==> config.mk <==
export PLATFORM = asap7
export DESIGN_NAME = mux_2_1_exerciser
export DESIGN_NICKNAME = d
export VERILOG_FILES = /design/src/rtl/mux_exr_pkg.sv /design/src/rtl/mux_exr_hold_cnt.sv /design/src/rtl/mux_2_1_exerciser.sv
export SDC_FILE = /design/constraint.sdc
export NUM_CORES = 1
export LEC_CHECK = 0
export BUFFER_PORTS_ARGS = -buffer_cell BUFx3_ASAP7_75t_R
export CAP_MARGIN = 20
export CORE_ASPECT_RATIO = 0.75
export CORE_MARGIN = 1
export CORE_UTILIZATION = 55
export CORNER = WC
export DETAILED_ROUTE_END_ITERATION = 8
export PLACE_DENSITY = 0.91
export SLEW_MARGIN = 25
export SYNTH_ARGS = -nofsm -noshare
export SYNTH_HDL_FRONTEND = slang
export SYNTH_SLANG_ARGS = --single-unit
==> constraint.sdc <==
# times in ps, capacitances in fF
create_clock -name clk -period 776 [get_ports clk]
set_clock_uncertainty 5 [all_clocks]
set_input_delay 0 -clock clk [delete_from_list [all_inputs] [get_ports clk]]
set_output_delay 0 -clock clk [all_outputs]
set_load 0.5 [all_outputs]
==> src/rtl/mux_exr_pkg.sv <==
// Shared types, sizes and the reference mux function for the mux_2_1 exerciser.
package mux_exr_pkg;

  typedef enum logic [1:0] {
    ST_IDLE = 2'd0,
    ST_RUN  = 2'd1,
    ST_DONE = 2'd2
  } state_e;

  // {a,b,s} is one 3-bit vector, so there are 8 of them.
  localparam int VEC_W   = 3;
  localparam int NUM_VEC = 8;

  // Hold counter width; large enough for HOLD_CYCLES up to 255.
  localparam int HCNT_W  = 8;

  // Behaviour every mux_2_1 variant must show.
  function automatic logic mux_exp(input logic a, input logic b, input logic s);
    return s ? b : a;
  endfunction

endpackage

==> src/rtl/mux_exr_hold_cnt.sv <==
// Hold-window counter: counts 0..HOLD_CYCLES-1 while enabled and not paused,
// and strobes cmp_o on the last cycle of each window.
module mux_exr_hold_cnt
  import mux_exr_pkg::*;
#(
  parameter int HOLD_CYCLES = 4
) (
  input  logic clk,
  input  logic rst,
  input  logic clr_i,
  input  logic en_i,
  input  logic pause_i,
  output logic cmp_o
);

  localparam logic [HCNT_W-1:0] LAST = HCNT_W'(HOLD_CYCLES - 1);

  logic [HCNT_W-1:0] hcnt_q;
  logic [HCNT_W-1:0] hcnt_d;
  logic              adv;

  // A paused cycle neither advances the window nor counts as a compare.
  assign adv   = en_i && !pause_i;
  assign cmp_o = adv && (hcnt_q == LAST);

  // Next count: restart on a new run or at the end of a window.
  always_comb begin
    hcnt_d = hcnt_q;
    if (clr_i) begin
      hcnt_d = '0;
    end else if (cmp_o) begin
      hcnt_d = '0;
    end else if (adv) begin
      hcnt_d = hcnt_q + 1'b1;
    end
  end

  // Counter register.
  always_ff @(posedge clk) begin
    if (rst) begin
      hcnt_q <= '0;
    end else begin
      hcnt_q <= hcnt_d;
    end
  end

endmodule

==> src/rtl/mux_2_1_exerciser.sv <==
// Self-running stimulus/check stage for mux_2_1 variants: walks {a,b,s}
// through all 8 vectors, checks mux_out at the end of each hold window and
// reports mismatch count, first failing vector and run status.
module mux_2_1_exerciser
  import mux_exr_pkg::*;
#(
  parameter int HOLD_CYCLES = 4,
  parameter int ERR_W       = 8,
  parameter int LOOP        = 0
) (
  input  logic             clk,
  input  logic             rst,
  input  logic             start_i,
  input  logic             pause_i,
  input  logic             mux_out_i,
  output logic             a_o,
  output logic             b_o,
  output logic             s_o,
  output logic             vld_o,
  output logic [VEC_W-1:0] idx_o,
  output logic [ERR_W-1:0] err_cnt_o,
  output logic             first_err_vld_o,
  output logic [VEC_W-1:0] first_err_idx_o,
  output logic             busy_o,
  output logic             done_o
);

  localparam logic [ERR_W-1:0] ERR_MAX  = '1;
  localparam logic [VEC_W-1:0] LAST_IDX = VEC_W'(NUM_VEC - 1);

  state_e            state_q, state_d;
  logic [VEC_W-1:0]  idx_q, idx_d;
  logic [VEC_W-1:0]  abs_q, abs_d;
  logic [ERR_W-1:0]  err_q, err_d;
  logic              fev_q, fev_d;
  logic [VEC_W-1:0]  fei_q, fei_d;
  logic              start_run;
  logic              cmp;
  logic              mismatch;

  // start is only honoured outside RUN.
  assign start_run = start_i && (state_q != ST_RUN);

  mux_exr_hold_cnt #(
    .HOLD_CYCLES (HOLD_CYCLES)
  ) u_hold_cnt (
    .clk     (clk),
    .rst     (rst),
    .clr_i   (start_run),
    .en_i    (state_q == ST_RUN),
    .pause_i (pause_i),
    .cmp_o   (cmp)
  );

  // The driven vector is registered, so mux_out has settled by the compare.
  assign mismatch = mux_out_i != mux_exp(abs_q[2], abs_q[1], abs_q[0]);

  // Sequencer next state, vector stepping and error capture.
  always_comb begin
    state_d = state_q;
    idx_d   = idx_q;
    abs_d   = abs_q;
    err_d   = err_q;
    fev_d   = fev_q;
    fei_d   = fei_q;
    case (state_q)
      ST_IDLE, ST_DONE: begin
        if (start_i) begin
          state_d = ST_RUN;
          idx_d   = '0;
          abs_d   = '0;
          err_d   = '0;
          fev_d   = 1'b0;
          fei_d   = '0;
        end
      end
      ST_RUN: begin
        if (cmp) begin
          if (mismatch) begin
            if (err_q != ERR_MAX) begin
              err_d = err_q + 1'b1;
            end
            if (!fev_q) begin
              fev_d = 1'b1;
              fei_d = idx_q;
            end
          end
          if ((idx_q == LAST_IDX) && (LOOP == 0)) begin
            state_d = ST_DONE;
            idx_d   = '0;
            abs_d   = '0;
          end else begin
            // Wraps 7 -> 0 naturally in loop mode; results are kept.
            idx_d = idx_q + 1'b1;
            abs_d = idx_q + 1'b1;
          end
        end
      end
      default: begin
        state_d = ST_IDLE;
        idx_d   = '0;
        abs_d   = '0;
      end
    endcase
  end

  // State and result registers; reset wins over any in-flight window.
  always_ff @(posedge clk) begin
    if (rst) begin
      state_q <= ST_IDLE;
      idx_q   <= '0;
      abs_q   <= '0;
      err_q   <= '0;
      fev_q   <= 1'b0;
      fei_q   <= '0;
    end else begin
      state_q <= state_d;
      idx_q   <= idx_d;
      abs_q   <= abs_d;
      err_q   <= err_d;
      fev_q   <= fev_d;
      fei_q   <= fei_d;
    end
  end

  assign a_o             = abs_q[2];
  assign b_o             = abs_q[1];
  assign s_o             = abs_q[0];
  assign idx_o           = idx_q;
  assign vld_o           = (state_q == ST_RUN);
  assign busy_o          = (state_q == ST_RUN);
  assign done_o          = (state_q == ST_DONE);
  assign err_cnt_o       = err_q;
  assign first_err_vld_o = fev_q;
  assign first_err_idx_o = fei_q;

endmodule

==> impl_results.md, run 1 <==
- Largest net degree at the start of global routing: 16
- Maximum vdd drop: 0.925 mV
- Vias in the first global route: 1441
- Post_cts resized: 0
- Compound-gate portion of the synthesized area: 21.0%
- DRT M2 WL: 134 um
- Hpwl dp: 287 um
- Unrepaired setup endpoints after global routing: false
- Routed wire length per instance: 1.75 um
- CTS tree: built
- Detailed-route DRC error count: 0
- Post-synth design cell area: 19.7 um^2
- FP Rows: 18
- Worst hold-check path type: primary input to flip-flop
- Die width: a little under 9 um
- Worst Setup Path Type: flip-flop to flip-flop
- Number of diodes: 0
- PwrDens: 2630 nW/um^2
- Xor and xnor area share after synthesis: 3.26%
- Synth cell types: 25
- Routed WL: 383 um
- Leak: 317 nW
- Design Power: 0.0597 mW
- Combinational power share: 10.8%
- CP required: between 800 and 900 ps
- Net Sw Frac: between 20% and 30%
- Gate Count Post-Synth: approximately 160
- Reg clk slew, reported paths: roughly 69 ps
- Starting Density: roughly three fifths
- Area Growth Syn to Fin: 15.7%
- Clock Tree Root: BUFx2
- Fmax achieved: 1920 MHz
- Via count: 1510
- Worst setup margin: roughly 260 ps
- Dpl cell area: 21.5 um^2
- M3 WL: 184 um
- Post-DRT Antenna Nets: 0
- Post-CTS setup buffer count: 0
- GR Util All Layers: 7.75%
- Adder-Cell Fraction of Synth Area: 0%
- Share of layout cells above drive strength 1: 32.2%
- Max transition margin: 56.8%
- Die height: 7.18 um
- Mapped Avg Cell Area: 0.121 um^2
- DRT Pass-1 Iters: 3
- M4 wire len: roughly 55 um
- Worst-Skew Late Latency: between 70 and 80 ps
- Max cap viols: 0
- CORE AREA: 33.3 um^2
- Vias per cell: 6.89
- Clk pwr share: 38.2%
- Port bufs: 25
- Final Setup Violations: 0
- Pins over their slew limit: 0
- Final hold violation count: 0
- Crit. End Element: flip-flop
- Mapped Nets: 168
- Slew @ Worst Pin: 138 ps
- Switching power: 0.0133 mW
- First-pass GRT wire length: 630 um
- H-tree Lvls: 1
- CTS Buf Count: 3
- First DRT Iteration DRCs: 35
- Hold buffer count at cts: 8
- Placer Congestion: 0.490
- Critical Path Start Type: flip-flop
- Sequential-to-total area share from yosys stat: 37.1%
- Sequential power share: 51.0%
- Internal Pwr Total: around 0.046 mW
- Minimum clock period: 520 ps
- Design area: about 23 um^2
- Fillers: 172
- CP Max Fanout: 10
- Syn. warnings: 1
- Count of clock tree sinks: 25
- Core Util, Final: 68.2%
- Tcrit/Tclk final: about 67%
- Clk buf depth: 2
- #FFs+latches synth: 25
- Main combinational cell family by area after synthesis: simple AND/OR/NAND/NOR gates
- Die ar.: 63.9 um^2
- Ports: 26
- Gr ovfl total: 0
- Final net count: 189
- Status: finished, final reports clean
- Setup total negative slack: 0 ps
- Crit path DAT: about 570 ps
- Pre-CTS WS: 277 ps
- Fraction of the mapped netlist area in simple logic gates: 25.9%
==> cells in the mapped netlist, drive strengths merged <==
cell type | count | area share (%)
NOR2 | 7 | 3.1
OA211 | 4 | 2.4
AO21 | 8 | 3.6
AND2 | 6 | 2.7
OR5 | 2 | 1.3
XOR2 | 4 | 3.3
AND4 | 1 | 0.52
DFFHQN | 25 | 37
OAI21 | 4 | 2.4
OA21 | 5 | 2.6
AND3 | 11 | 4.9
AOI211 | 4 | 3.6
OR4 | 5 | 2.6
AO32 | 7 | 4.2
AOI21 | 4 | 2.4
BUF | 17 | 7.1
AND5 | 1 | 0.59
NAND2 | 9 | 4.0
OR3 | 13 | 5.8
OR2 | 1 | 0.45
INV | 25 | 5.6
==> state kept, by name, indices dropped and copies added (netlist names) <==
name               flops
abs_q                  3
err_cnt_o              8
first_err_idx_o        3
first_err_vld_o        1
state_q                2
u_hold_cnt.hcnt_q      8
==> final cells by class <==
type	count	area, um^2	share of cell area [%]
Clock buffer	4	0.656	2.89
Multi-Input combinational cell	96	9.86	43.4
Timing Repair Buffer	33	2.77	12.2
Tap cell	36	1.05	4.62
Inverter	25	1.11	4.87
Sequential cell	25	7.29	32.1
==> cell families (layout without fill, tap and decap cells) <==
| family | after synthesis | in the layout |
|---|---|---|
| flip-flops | 25 | 25 |
| XOR/XNOR | 4 | 4 |
| AND/OR/NAND/NOR | 56 | 56 |
| AO/OA/AOI/OAI | 36 | 36 |
| buffers and inverters | 42 | 62 |
==> final timing paths <==
path,startpoint,endpoint,slack (ps),cells past startpoint
setup reg to reg,state_q[1],err_cnt_o[4],256,6
setup / recovery,state_q[1],err_cnt_o[4],256,6
hold / removal,pause_i,u_hold_cnt.hcnt_q[2],3,5
hold reg to reg,err_cnt_o[5],err_cnt_o[5],92,1
==> metal layers <==
layer | share of wire, % | global-route usage (%) | up-vias
M6 | 0 | 0 | 0
M7 | 0 | 0 | -
M2 | 35 | 16.9 | 776
M4 | 14 | 3.90 | 16
M5 | 2.1 | 1.47 | 0
M3 | 48 | 15.5 | 129
M1 | - | - | 589
==> power by group through the flow <==
stage	Combinational, mW	Sequential, mW	Clock, mW
after global placement	0.00576	0.0317	0
final	0.00647	0.0304	0.0228
after detailed placement	0.00586	0.0317	0
after global routing	0.00673	0.0305	0.0235
after floorplan	0.00466	0.0316	0
after CTS	0.00638	0.0304	0.0227
==> placed cells by master, fill, tap and decap left out <==
cell,synthesis,layout
BUFx24,0,1
BUFx3,6,25
INVx2,1,1
OA211x2,4,4
AOI211x1,4,4
NOR2x1,7,7
OR5x1,1,1
AO32x1,7,7
AND3x1,11,11
DFFHQNx1,25,25
AND2x2,6,6
OR2x2,1,1
AOI21x1,4,4
INVx1,24,24
OR3x1,13,13
AND5x1,1,1
OR5x2,1,1
OA21x2,5,5
OR4x1,5,5
BUFx2,10,11
AO21x1,8,8
NAND2x1,9,9
AND4x1,1,1
OAI21x1,4,4
XOR2x2,4,4
==> stage by stage <==
step / hold WS, ps / instances
after global routing: 3.63 / 219
after detailed placement: 38.6 / 207
final: 3.43 / 219
after CTS: 3.92 / 219
after floorplan: 16.4 / 163
after global placement: 37.7 / 207
==> critical path, cell delays in order, from the launching register on <==
cell and delay, ps:
DFFHQNx1 118, INVx2 24, OR5x2 95, OR3x1 87, OAI21x1 62, AND3x1 63
AO32x1 45
(Power assumes the default switching activity.)
==> run 2, diff against run 1 <==
==> constraint.sdc (replaced) <==
# times in ps, capacitances in fF
create_clock -name clk -period 480 [get_ports clk]
set_clock_uncertainty 5 [all_clocks]
set_input_delay 0 -clock clk [delete_from_list [all_inputs] [get_ports clk]]
set_output_delay 0 -clock clk [all_outputs]
set_load 0.5 [all_outputs]
==> run 2 against run 1 <==
  * Routed wire length increased by 1.0%
  * Cell count increased by 3.2%
  * Core utilization increased by 0.44 points
  * Total power increased by 36%
  * First-iteration DRC count decreased by 51%
  * Register-to-register slack got worse by 250 ps
  * Combinational power increased by 72%
  * Via count increased by 3.1%
  * Non-clock buffer count increased by 7
  * Sequential share of layout area decreased by 0.20 points
  * Hold slack got worse by 0.52 ps
  * Critical path type unchanged
  * Largest power group unchanged
==> impl_results.md, run 2 (synthesis gave the netlist of run 1 again) <==
- PwrDens: 3540 nW/um^2 (+35%)
- FP Rows: 18 (unchanged)
- Detailed-route DRC error count: 0 (unchanged)
- R2R cell count: 5 (-1)
- Clk buf depth: 2 (unchanged)
- Max cap viols: 0 (unchanged)
- Gr ovfl total: 0 (unchanged)
- Slew @ Worst Pin: 140 ps (+1.21 ps)
- Beginning of the critical path: u_hold_cnt.hcnt_q[1]
- Crit path DAT: 517 ps (-54 ps)
- Status: finished, final reports clean
- Die height: 7.18 um (unchanged)
- Fmax achieved: 2130 MHz (+11%)
- Port bufs: 25 (unchanged)
- Placer Congestion: 0.503 (+2.7%)
- Die ar.: 63.9 um^2 (unchanged)
- H-tree Lvls: 1 (unchanged)
- Share of layout cells above drive strength 1: 34.7% (+2.5 points)
- Via count: 1557 (+3.1%)
- Worst-Skew Late Latency: 77 ps (about the same)
- Maximum vdd drop: 1.17 mV (+27%)
- Post-Place Cells: 214 (+3.4%)
- GR Util All Layers: 7.92% (+0.17 points)
- First-pass GRT wire length: 653 um (+3.7%)
- Routed wire length per instance: 1.71 um (-2.1%)
- Final Setup Violations: 0 (unchanged)
- Post-DRT Antenna Nets: 0 (unchanged)
- Reg clk slew, reported paths: 69 ps (about the same)
- Starting Density: 59.0% (unchanged)
- Final hold violation count: 0 (unchanged)
- Worst Setup Path Type: flip-flop to flip-flop
- Clock Tree Root: BUFx2
- CTS tree: built
- CTS Buf Count: 3 (unchanged)
- Crit. End Element: flip-flop
- Unrepaired setup endpoints after global routing: false
- Worst Hold Depth: 5 (unchanged)
- Count of clock tree sinks: 25 (unchanged)
- Post_cts resized: 0 (unchanged)
- End of the critical path: err_cnt_o[1]
- Die width: 8.90 um (unchanged)
- Non-Filler Instances: 226 (+3.2%)
- FF-to-FF setup slack: 10 ps (-246 ps)
- Tcrit/Tclk final: 97.9% (+31 points)
- DRT Pass-1 Iters: 2 (-1)
- Minimum clock period: 470 ps (-50.3 ps)
- Number of diodes: 0 (unchanged)
- RR Endpoint: err_cnt_o[1]
- Area Growth Syn to Fin: 16.4%
- Largest net degree at the start of global routing: 16 (unchanged)
- Setup total negative slack: 0 ps (unchanged)
- R2r startpoint: u_hold_cnt.hcnt_q[1]
- DRT M2 WL: 137 um (+2.2%)
- Vias in the first global route: 1475 (+2.4%)
- Commonest cells after routing, fill and taps aside: 25 x DFFHQNx1, 25 x BUFx3, 24 x INVx1
- Leak: 317 nW (about the same)
- Design Power: 0.0810 mW (+36%)
- Ports: 26 (unchanged)
- Hpwl dp: 297 um (+3.4%)
- M3 WL: 186 um (+1.1%)
- Pins over their slew limit: 0 (unchanged)
- Worst hold-check path type: primary input to flip-flop
- Routed WL: 387 um (+1.0%)
- Final net count: 196 (+3.7%)
- M4 wire len: 53 um (-3.6%)
- Vias per cell: 6.89 (about the same)
- CP required: 527 ps (-300 ps)
- First DRT Iteration DRCs: 17 (-51%)
- CP Max Fanout: 6 (-4)
- Top Metal Used: M5
- CORE AREA: 33.3 um^2 (unchanged)
- Max transition margin: 56.4% (-0.38 points)
- Critical Path Start Type: flip-flop
run 2: cell types whose count changed in the layout (fill, tap and decap cells not counted), sizes merged:
cell,change
BUF,+7
run 2: metal layers:
metal	vias to the layer above	track usage, %
M7	-	0
M2	803	17.0
M6	0	0
M3	135	16.6
M1	603	-
M4	16	3.51
M5	0	1.33
run 2: stage by stage:
stage	utilization (%)	setup slack, ps	instance area, um^2	hold slack (ps)
after CTS	68.6	17.7	22.9	2.52
after floorplan	-	3.00	19.7	16.4
after global routing	68.6	3.92	22.9	4.23
final	68.6	10.2	22.9	2.91
after detailed placement	66.0	29.0	22.0	38.6
after global placement	66.0	34.5	22.0	38.1
run 2: final cells by class:
class,count,area [um^2]
clock buffers,4,0.292
repair buffers,40,3.28
inverters,25,1.11
multi-input cells,96,9.86
fillers,155,10.5
well taps,36,1.05
flip-flops and latches,25,7.29
run 2: what timing repair did:
action                                 CTS  global route
setup buffers                            0             0
endpoints found under the hold margin   13             0
hold buffers                             8             0
run 2: worst min-delay path by stage:
stage,start,to,slack [ps]
4_1_cts,start_i,first_err_vld_o,3
2_1_floorplan,start_i,err_cnt_o[7],16
6_report,start_i,err_cnt_o[7],3
5_1_grt,start_i,first_err_vld_o,4
3_3_place_gp,rst,abs_q[1],38
3_5_place_dp,rst,abs_q[1],39
run 2: worst max-delay path, stage by stage, from the launching register on:
cell	delay, ps
DFFHQNx1	106
OR5x2	106
OR3x1	72
OAI21x1	52
AND3x1	61
AO32x1	42
run 2: power by group:
part / switching (mW) / internal, mW
sequential: 0.000191 / 0.0486
combinational: 0.00602 / 0.00479
clock: 0.0144 / 0.00663
